<file path="src/rtl/mem_arbiter.sv">
// mem_arbiter: arbitrates a single-port SRAM between instruction fetch and the
// data stage. Each grant runs IDLE -> ACCESS (WAIT_CYCLES cycles) -> DONE.
// Optional feature macro: ARB_ROUND_ROBIN_EN (alternating priority on conflict);
// when undefined, the data stage always wins a conflict.
module mem_arbiter #(
    parameter int unsigned WAIT_CYCLES = 3
) (
    input  logic        clk,
    input  logic        rst,
    input  logic        if_req,
    input  logic [31:0] if_addr,
    output logic [31:0] if_rdata,
    output logic        if_ready,
    input  logic        mem_r_en,
    input  logic        mem_w_en,
    input  logic [31:0] mem_addr,
    input  logic [31:0] mem_wdata,
    output logic [31:0] mem_rdata,
    output logic        mem_ready,
    output logic        freeze,
    output logic        sram_en,
    output logic        sram_we,
    output logic [29:0] sram_addr,
    output logic [31:0] sram_wdata,
    input  logic [31:0] sram_rdata
);

    localparam int unsigned CNT_W = 4;
    localparam logic [CNT_W-1:0] CNT_LAST = CNT_W'(WAIT_CYCLES - 1);

    typedef enum logic [1:0] {
        IDLE   = 2'd0,
        ACCESS = 2'd1,
        DONE   = 2'd2
    } state_t;

    state_t           state;
    state_t           state_next;
    logic [CNT_W-1:0] cnt;
    logic             owner_data;
    logic             owner_write;
    logic             data_req;
    logic             any_req;
    logic             grant_data;
    logic             grant_write;
    logic             unused_addr_bits;

`ifdef ARB_ROUND_ROBIN_EN
    logic             prio_data;
    logic             conflict;
`endif

    assign data_req = mem_r_en | mem_w_en;
    assign any_req  = if_req | data_req;

    // Byte-offset bits never reach the word-addressed SRAM.
    assign unused_addr_bits = ^{if_addr[1:0], mem_addr[1:0]};

    // Stall the pipeline while any requester is still waiting for its ready.
    assign freeze = (if_req & ~if_ready) | (data_req & ~mem_ready);

    // State register.
    always_ff @(posedge clk or posedge rst) begin
        if (rst) begin
            state <= IDLE;
        end else begin
            state <= state_next;
        end
    end

    // Next-state and grant decision.
    always_comb begin
        state_next  = state;
        grant_data  = data_req;
`ifdef ARB_ROUND_ROBIN_EN
        grant_data  = data_req & (~if_req | prio_data);
`endif
        grant_write = grant_data & mem_w_en;
        case (state)
            IDLE: begin
                if (any_req) begin
                    state_next = ACCESS;
                end
            end
            ACCESS: begin
                if (cnt == CNT_LAST) begin
                    state_next = DONE;
                end
            end
            DONE: begin
                state_next = IDLE;
            end
            default: begin
                state_next = IDLE;
            end
        endcase
    end

    // Grant latching, SRAM strobes, read-data capture and ready pulses.
    always_ff @(posedge clk or posedge rst) begin
        if (rst) begin
            cnt         <= '0;
            owner_data  <= 1'b0;
            owner_write <= 1'b0;
            sram_en     <= 1'b0;
            sram_we     <= 1'b0;
            sram_addr   <= '0;
            sram_wdata  <= '0;
            if_rdata    <= '0;
            mem_rdata   <= '0;
            if_ready    <= 1'b0;
            mem_ready   <= 1'b0;
        end else begin
            sram_en   <= (state_next == ACCESS);
            if_ready  <= 1'b0;
            mem_ready <= 1'b0;
            case (state)
                IDLE: begin
                    cnt     <= '0;
                    sram_we <= grant_write;
                    if (any_req) begin
                        owner_data  <= grant_data;
                        owner_write <= grant_write;
                        sram_addr   <= grant_data ? mem_addr[31:2] : if_addr[31:2];
                        if (grant_write) begin
                            sram_wdata <= mem_wdata;
                        end
                    end
                end
                ACCESS: begin
                    cnt <= cnt + CNT_W'(1);
                    if (state_next == DONE) begin
                        sram_we   <= 1'b0;
                        if_ready  <= ~owner_data;
                        mem_ready <= owner_data;
                        if (!owner_data) begin
                            if_rdata <= sram_rdata;
                        end else if (!owner_write) begin
                            mem_rdata <= sram_rdata;
                        end
                    end
                end
                default: begin
                    sram_we <= 1'b0;
                end
            endcase
        end
    end

`ifdef ARB_ROUND_ROBIN_EN
    // Priority pointer: after a completed conflict grant, the other side wins next.
    always_ff @(posedge clk or posedge rst) begin
        if (rst) begin
            prio_data <= 1'b1;
            conflict  <= 1'b0;
        end else if (state == IDLE && any_req) begin
            conflict <= if_req & data_req;
        end else if (state == DONE && conflict) begin
            prio_data <= ~owner_data;
        end
    end
`endif

endmodule

</file>
<file path="config.mk">
export PLATFORM = asap7
export DESIGN_NAME = mem_arbiter
export DESIGN_NICKNAME = d
export VERILOG_FILES = /design/src/rtl/mem_arbiter.sv
export SDC_FILE = /design/constraint.sdc
export NUM_CORES = 1
export LEC_CHECK = 0
export ABC_CLOCK_PERIOD_IN_PS = 864
export BUFFER_PORTS_ARGS = -buffer_cell BUFx4_ASAP7_75t_R
export CORE_MARGIN = 1.5
export CORE_UTILIZATION = 45
export CORNER = BC
export CTS_CLUSTER_DIAMETER = 10
export CTS_CLUSTER_SIZE = 8
export DETAILED_ROUTE_END_ITERATION = 8
export GPL_TIMING_DRIVEN = 0
export HOLD_SLACK_MARGIN = 6.0
export PLACE_DENSITY = 0.73
export SYNTH_ARGS = -nofsm -noshare
export SYNTH_HDL_FRONTEND = slang
export SYNTH_SLANG_ARGS = --single-unit
</file>
<file path="constraint.sdc">
# times in ps, capacitances in fF
create_clock -name clk -period 864 [get_ports clk]
set_input_delay 86.4 -clock clk [delete_from_list [all_inputs] [get_ports clk]]
set_output_delay 86.4 -clock clk [all_outputs]
set_load 5 [all_outputs]
</file>
==> impl_metrics.yaml, run 1 <==
setup_path:
  critPathArrivalTime_ps: 172
  worst_r2r_endpoint: "mem_rdata[11]"
  reg2reg_slack_ps: 644
  startpoint_type: "input port"
  cp_required_ps: 778
  worstReg2RegStart: "state[1]"
  timing.critical_path.to_type: "output pin"
  crit_type: "in2out"
  critPathMaxFanout: 5
  reg2reg_depth: 6
yosys:
  synth-compound-area-share_pct: 23.9
  yosysSeqAreaShare_pct: 54.5
  yosys.area_share.xor_xnor_pct: 0
  synth-adder-area-share_pct: 0
  synth_warnings: 1
  synth_comb_area_leader: "compound AO/OA/AOI/OAI gates"
  syn_avg_cell_area_um2: 0.142
  yosys.area_share.simple_pct: 10.9
  number_of_storage_elements_in_the_synthesis_netlist: 137
  library_cells_used_by_synthesis: 23
  syn_inst: 672
  mappedNetlistArea_um2: 95.2
drt:
  num_vias: 7633
  drt_iter0_drc: 83
  number_of_nets_with_antenna_violations_after_routing: 0
  drc: 0
  wire_length_after_detailed_routing_um: 2550
  drtPass1Iterations: 3
  wl_per_cell_um: 2.11
  vias_per_cell: 6.32
clocking:
  cts_inserted_buffers: 17
  cts.sinks: 137
  cts-root-buf: "BUFx4_ASAP7_75t_R"
  cts_tree: "done"
  max-clock-path-buffers: 2
  clkSlewWorstSetupHoldPaths_ps: 16
  post_cts.resized_instances: 0
  post-cts-setup-buffers: 0
  cts-hold-fix-buffers: 0
  insertion_delay_ps: 62
  htree_levels: 4
power_and_ir_drop:
  ir_worst_vdd_mv: 2.83
  power.density_nw_per_um2: 11900
  total_leakage_power_nw: 71.5
sta:
  clock_skew_ps: 3.72
  hold_slack_ps: 39.9
  finalHoldViolCount: 0
  worst-slew-pin-transition_ps: 103
  max_slew_margin_pct: 67.9
  report.final.setup_viol: 0
  grt_setup_unrepaired: "false"
  fmax_mhz: 3870
  final_worst_path_period_need_ps: 258
  tns_ps: 0
  final_min_period_over_clock_period_pct: 29.9
  drv_slew: 0
floorplanning:
  placeableCoreArea_um2: 208
  effective_utilization_at_floorplan_pct: 45.8
  die_area_um2: 308
  num_rows: 53
  chipWidth_um: 17.5
  ios: 264
  die-height_um: 17.5
placement:
  io_buffers: 259
  dpl_cell_area_um2: 131
  detailedPlacementHpwl_um: 2010
  gp_congestion: 0.561
layout:
  finish.instance_area_um2: 137
  mostFrequentLayoutCell: "BUFx4_ASAP7_75t_R"
  layout-drive-gt1-share_pct: 46.0
  syn_to_final_growth_pct: 43.7
  layout.cells.most_common_list: "BUFx4_ASAP7_75t_R, INVx1_ASAP7_75t_R, DFFASRHQNx1_ASAP7_75t_R, TIEHIx1_ASAP7_75t_R, OA21x2_ASAP7_75t_R"
  multiInputGateArea_um2: 33.1
  fill_cells: 1205
  area.sequential_um2: 51.9
  nNetsFinal: 1221
  antenna-diode-count: 0
global_routing:
  grt_pass1_wl_um: 3860
  grt_start_max_net_pins: 58
  grt_overflow_total: 0
  grt_use_total_pct: 10.1
  number_of_global_route_vias_before_repair: 7296
hold_path:
  beginning_of_the_worst_hold_path: "mem_wdata[22]"
  timing.hold.worst_endpoint: "sram_wdata[22]"
  worstHoldPathCells: 2
  min_path_type: "in2reg"
flow_run:
  maxCapViolCount: 0
outcome:
  run_status: "finished, final reports clean"
-- worst max path at each step --
stage	from	endpoint	slack (ps)	cells past startpoint
6_report	mem_r_en	freeze	606	4
3_3_place_gp	rst	sram_addr[16]	434	2
2_1_floorplan	rst	cnt[0]	522	1
4_1_cts	mem_r_en	freeze	607	4
5_1_grt	mem_r_en	freeze	604	4
3_5_place_dp	mem_r_en	freeze	607	4
-- cells in the mapped netlist --
library cell             count  area [um^2]
AOI21x1_ASAP7_75t_R          1        0.117
AO32x1_ASAP7_75t_R           1        0.117
TIEHIx1_ASAP7_75t_R          1       0.0437
NAND2x1_ASAP7_75t_R          3        0.262
AND4x1_ASAP7_75t_R           1        0.102
AO22x1_ASAP7_75t_R           4        0.525
INVx1_ASAP7_75t_R          139         6.08
OR3x1_ASAP7_75t_R           31         2.71
BUFx3_ASAP7_75t_R            3        0.262
AND3x4_ASAP7_75t_R           1        0.204
NOR2x1_ASAP7_75t_R           2        0.175
OR4x1_ASAP7_75t_R           33         3.37
DFFASRHQNx1_ASAP7_75t_R    137         51.9
OR5x2_ASAP7_75t_R            1        0.131
OA21x2_ASAP7_75t_R         127         13.0
BUFx2_ASAP7_75t_R           39         2.84
AND3x1_ASAP7_75t_R           4        0.350
OR2x2_ASAP7_75t_R           31         2.71
OAI21x1_ASAP7_75t_R          3        0.350
AO21x1_ASAP7_75t_R          99         8.66
INVx3_ASAP7_75t_R            1       0.0729
AND2x2_ASAP7_75t_R           4        0.350
BUFx6f_ASAP7_75t_R           6        0.875
-- sequential cells by signal, summed over array words and instances, names as in the netlist --
name / count
mem_ready: 1
cnt: 4
mem_rdata: 32
if_ready: 1
sram_we: 1
owner_data: 1
owner_write: 1
if_rdata: 32
sram_en: 1
state: 1
sram_addr: 30
sram_wdata: 32
-- critical path, cell delays in order --
cell	delay (ps)
BUFx4_ASAP7_75t_R	18
OR2x2_ASAP7_75t_R	22
AO22x1_ASAP7_75t_R	21
BUFx4_ASAP7_75t_R	22
-- logic make-up (layout without fill, tap and decap cells) --
| kind of cell | count (synthesis) | in the layout |
|---|---|---|
| buffers and inverters | 188 | 481 |
| AOI/OAI and AO/OA | 235 | 235 |
| DFF | 137 | 137 |
| other | 1 | 137 |
| and+or+nand+nor | 111 | 111 |
-- through the flow --
stage | power, mW | cells | setup WS (ps) | utilization [%]
after global placement | 1.39 | 1173 | 434 | 62.9
after floorplan | 1.10 | 808 | 522 | -
after detailed placement | 1.39 | 1175 | 607 | 63.2
final | 1.62 | 1207 | 606 | 65.8
after CTS | 1.64 | 1207 | 607 | 65.8
after global routing | 1.67 | 1207 | 604 | 65.8
-- report_power, final --
part           switching (mW)  total, mW  internal (mW)
logic                   0.472      0.910          0.438
registers              0.0424      0.470          0.427
clock network           0.111      0.245          0.133
-- area by class of cell --
| class | instances | share of cell area [%] |
|---|---|---|
| clock buffers | 19 | 2.76 |
| tie cells | 137 | 4.38 |
| repair buffers | 261 | 19.8 |
| multi-input cells | 346 | 24.2 |
| flip-flops and latches | 137 | 38.0 |
| plain buffers | 48 | 2.91 |
| inverters | 140 | 4.52 |
| well taps | 106 | 2.26 |
| clock inverters | 13 | 1.26 |
-- routing by layer --
layer  global-route usage, %  vias up  wire (um)
M7                         0        -          0
M6                         0        0          0
M5                      6.86        0        292
M4                      4.65      205        279
M3                      18.3      528       1130
M2                      20.5     4019        845
M1                         -     2881          -
No activity file was read; power rests on OpenSTA's default activity.
==> run 2, diff against run 1 <==
- ABC_CLOCK_PERIOD_IN_PS: 864 -> 250
- clock period: 864 -> 250 ps (I/O delays scaled with it)
==> run 2 against run 1 <==
Against the previous run: total power rose to 3.6 times the previous value; die area did not move; worst setup slack got worse by 580 ps; routed wire length increased by 9.7%; cell count rose by 17%; sequential power increased to 3.5 times the previous value.
==> impl_metrics.yaml, run 2 (synthesis results as in run 1) <==
layout:
  syn_to_final_growth_pct: 59.2
  layout.cells.most_common_list: "BUFx4_ASAP7_75t_R, BUFx2_ASAP7_75t_R, INVx1_ASAP7_75t_R"
  finalCoreUtilization_pct: 72.9
  leading_registers_by_flop_count: "if_rdata (32), mem_rdata (32), sram_wdata (32)"
  antenna-diode-count: 0
  nNetsFinal: 1425
  fill_cells: 1025
  layout-drive-gt1-share_pct: 54.5
  mostFrequentLayoutCell: "BUFx4_ASAP7_75t_R"
clocking:
  cts_inserted_buffers: 17
  cts_tree: "done"
  htree_levels: 4
  post-cts-setup-buffers: 0
  clkSlewWorstSetupHoldPaths_ps: 13
  insertion_delay_ps: 62
  max-clock-path-buffers: 2
  cts-root-buf: "BUFx4_ASAP7_75t_R"
  cts.sinks: 137
setup_path:
  critPathMaxFanout: 10
  biggest_cell_delay_along_the_critical_path_ps: 53
  reg2reg_depth: 7
  crit_path_top_delay_cell: "DFFASRHQNx1_ASAP7_75t_R"
  reg2reg_slack_ps: 22
  timing.critical_path.to_type: "register"
  worst_r2r_endpoint: "if_rdata[23]"
  cp_required_ps: 297
  critPathArrivalTime_ps: 274
  worstReg2RegStart: "state[1]"
  startpoint_type: "register"
  cp_cell_sequence: "INVx1 -> OR5x2 -> INVx3 -> BUFx3 -> AO21x1 -> OA21x2 -> BUFx2"
  crit_type: "reg2reg"
sta:
  tns_ps: 0
  clock_skew_ps: 3.88
  finalHoldViolCount: 0
  report.final.setup_viol: 0
  fmax_mhz: 4390
  drv_slew: 0
  worst-slew-pin-transition_ps: 108
  grt_setup_unrepaired: "false"
  hold_slack_ps: 6.40
  final_min_period_over_clock_period_pct: 91.1
  max_slew_margin_pct: 66.2
  final_worst_path_period_need_ps: 228
drt:
  number_of_nets_with_antenna_violations_after_routing: 0
  wl_per_cell_um: 1.98
  drc: 0
  wire_length_after_detailed_routing_um: 2790
  drtPass1Iterations: 4
  num_vias: 8763
  vias_per_cell: 6.21
  drt_iter0_drc: 154
global_routing:
  grt_overflow_total: 0
  grt_use_total_pct: 10.7
  number_of_global_route_vias_before_repair: 8197
  grt_pass1_wl_um: 4160
  grt_start_max_net_pins: 55
floorplanning:
  die_area_um2: 308
  ios: 264
  chipWidth_um: 17.5
  placeableCoreArea_um2: 208
  die-height_um: 17.5
  num_rows: 53
  effective_utilization_at_floorplan_pct: 45.8
hold_path:
  min_path_type: "in2async"
placement:
  io_buffers: 259
  detailedPlacementHpwl_um: 1990
  gp_congestion: 0.561
power_and_ir_drop:
  ir_worst_vdd_mv: 9.95
  power.density_nw_per_um2: 38700
  total_leakage_power_nw: 80.8
  total_power_mw: 5.86
outcome:
  run_status: "finished, final reports clean"
flow_run:
  maxCapViolCount: 0
run 2: cell count changes in the layout (fill, tap and decap cells not counted), sizes merged:
cell | before | now
INV | 151 | 148
BUF | 328 | 537
CKINVDC | 2 | 0
run 2: worst max path at each step:
stage | start | to | slack, ps
finish | state[1] | if_rdata[23] | 22
global route | state[1] | if_rdata[5] | 14
CTS | state[1] | if_rdata[23] | 27
detailed placement | state[1] | mem_rdata[1] | 35
global placement | cnt[0] | mem_rdata[1] | 36
floorplan | cnt[0] | mem_rdata[0] | 51
run 2: area by class of cell:
class                      instances  area [um^2]  area share, %
timing repair buffer             465         41.9           27.7
tap                              106         3.09           2.04
sequential                       137         51.9           34.3
multi-input combinational        346         33.1           21.8
clock inverter                     8        0.685          0.452
clock buffer                      24         4.62           3.05
inverter                         140         6.18           4.08
tie                              137         5.99           3.95
buffer                            48         3.98           2.63
run 2: stage by stage:
| step | instance area [um^2] | setup WS, ps | cells |
|---|---|---|---|
| after floorplan | 101 | 51.3 | 808 |
| after global placement | 131 | 36.2 | 1173 |
| after detailed placement | 131 | 35.4 | 1175 |
| after CTS | 149 | 27.2 | 1382 |
| after global routing | 152 | 14.2 | 1411 |
| final | 152 | 22.3 | 1411 |
run 2: power by group:
| group | switching, mW | internal [mW] |
|---|---|---|
| Sequential | 0.149 | 1.48 |
| Combinational | 1.70 | 1.65 |
| Clock | 0.348 | 0.530 |
| Total | 2.20 | 3.66 |
run 2: worst max-delay path, delay by kind of cell (launching register included):
kind / cells / cell delay [ps]
flops: 1 / 53
simple gates: 1 / 48
buf+inv: 4 / 74
compound gates: 2 / 33
run 2: routing by layer:
layer | track usage [%] | wire [um] | vias up
M2 | 21.4 | 883 | 4597
M4 | 4.26 | 316 | 211
M1 | - | - | 3289
M6 | 0 | 0 | 0
M3 | 21.6 | 1370 | 666
M5 | 5.31 | 223 | 0
M7 | 0 | 0 | -
run 2: what timing repair did:
action | in CTS | in global routing
resized for setup | 0 | 0
setup endpoints to repair | 0 | 0
hold buffers | 175 | 29
hold endpoints to repair | 144 | 29
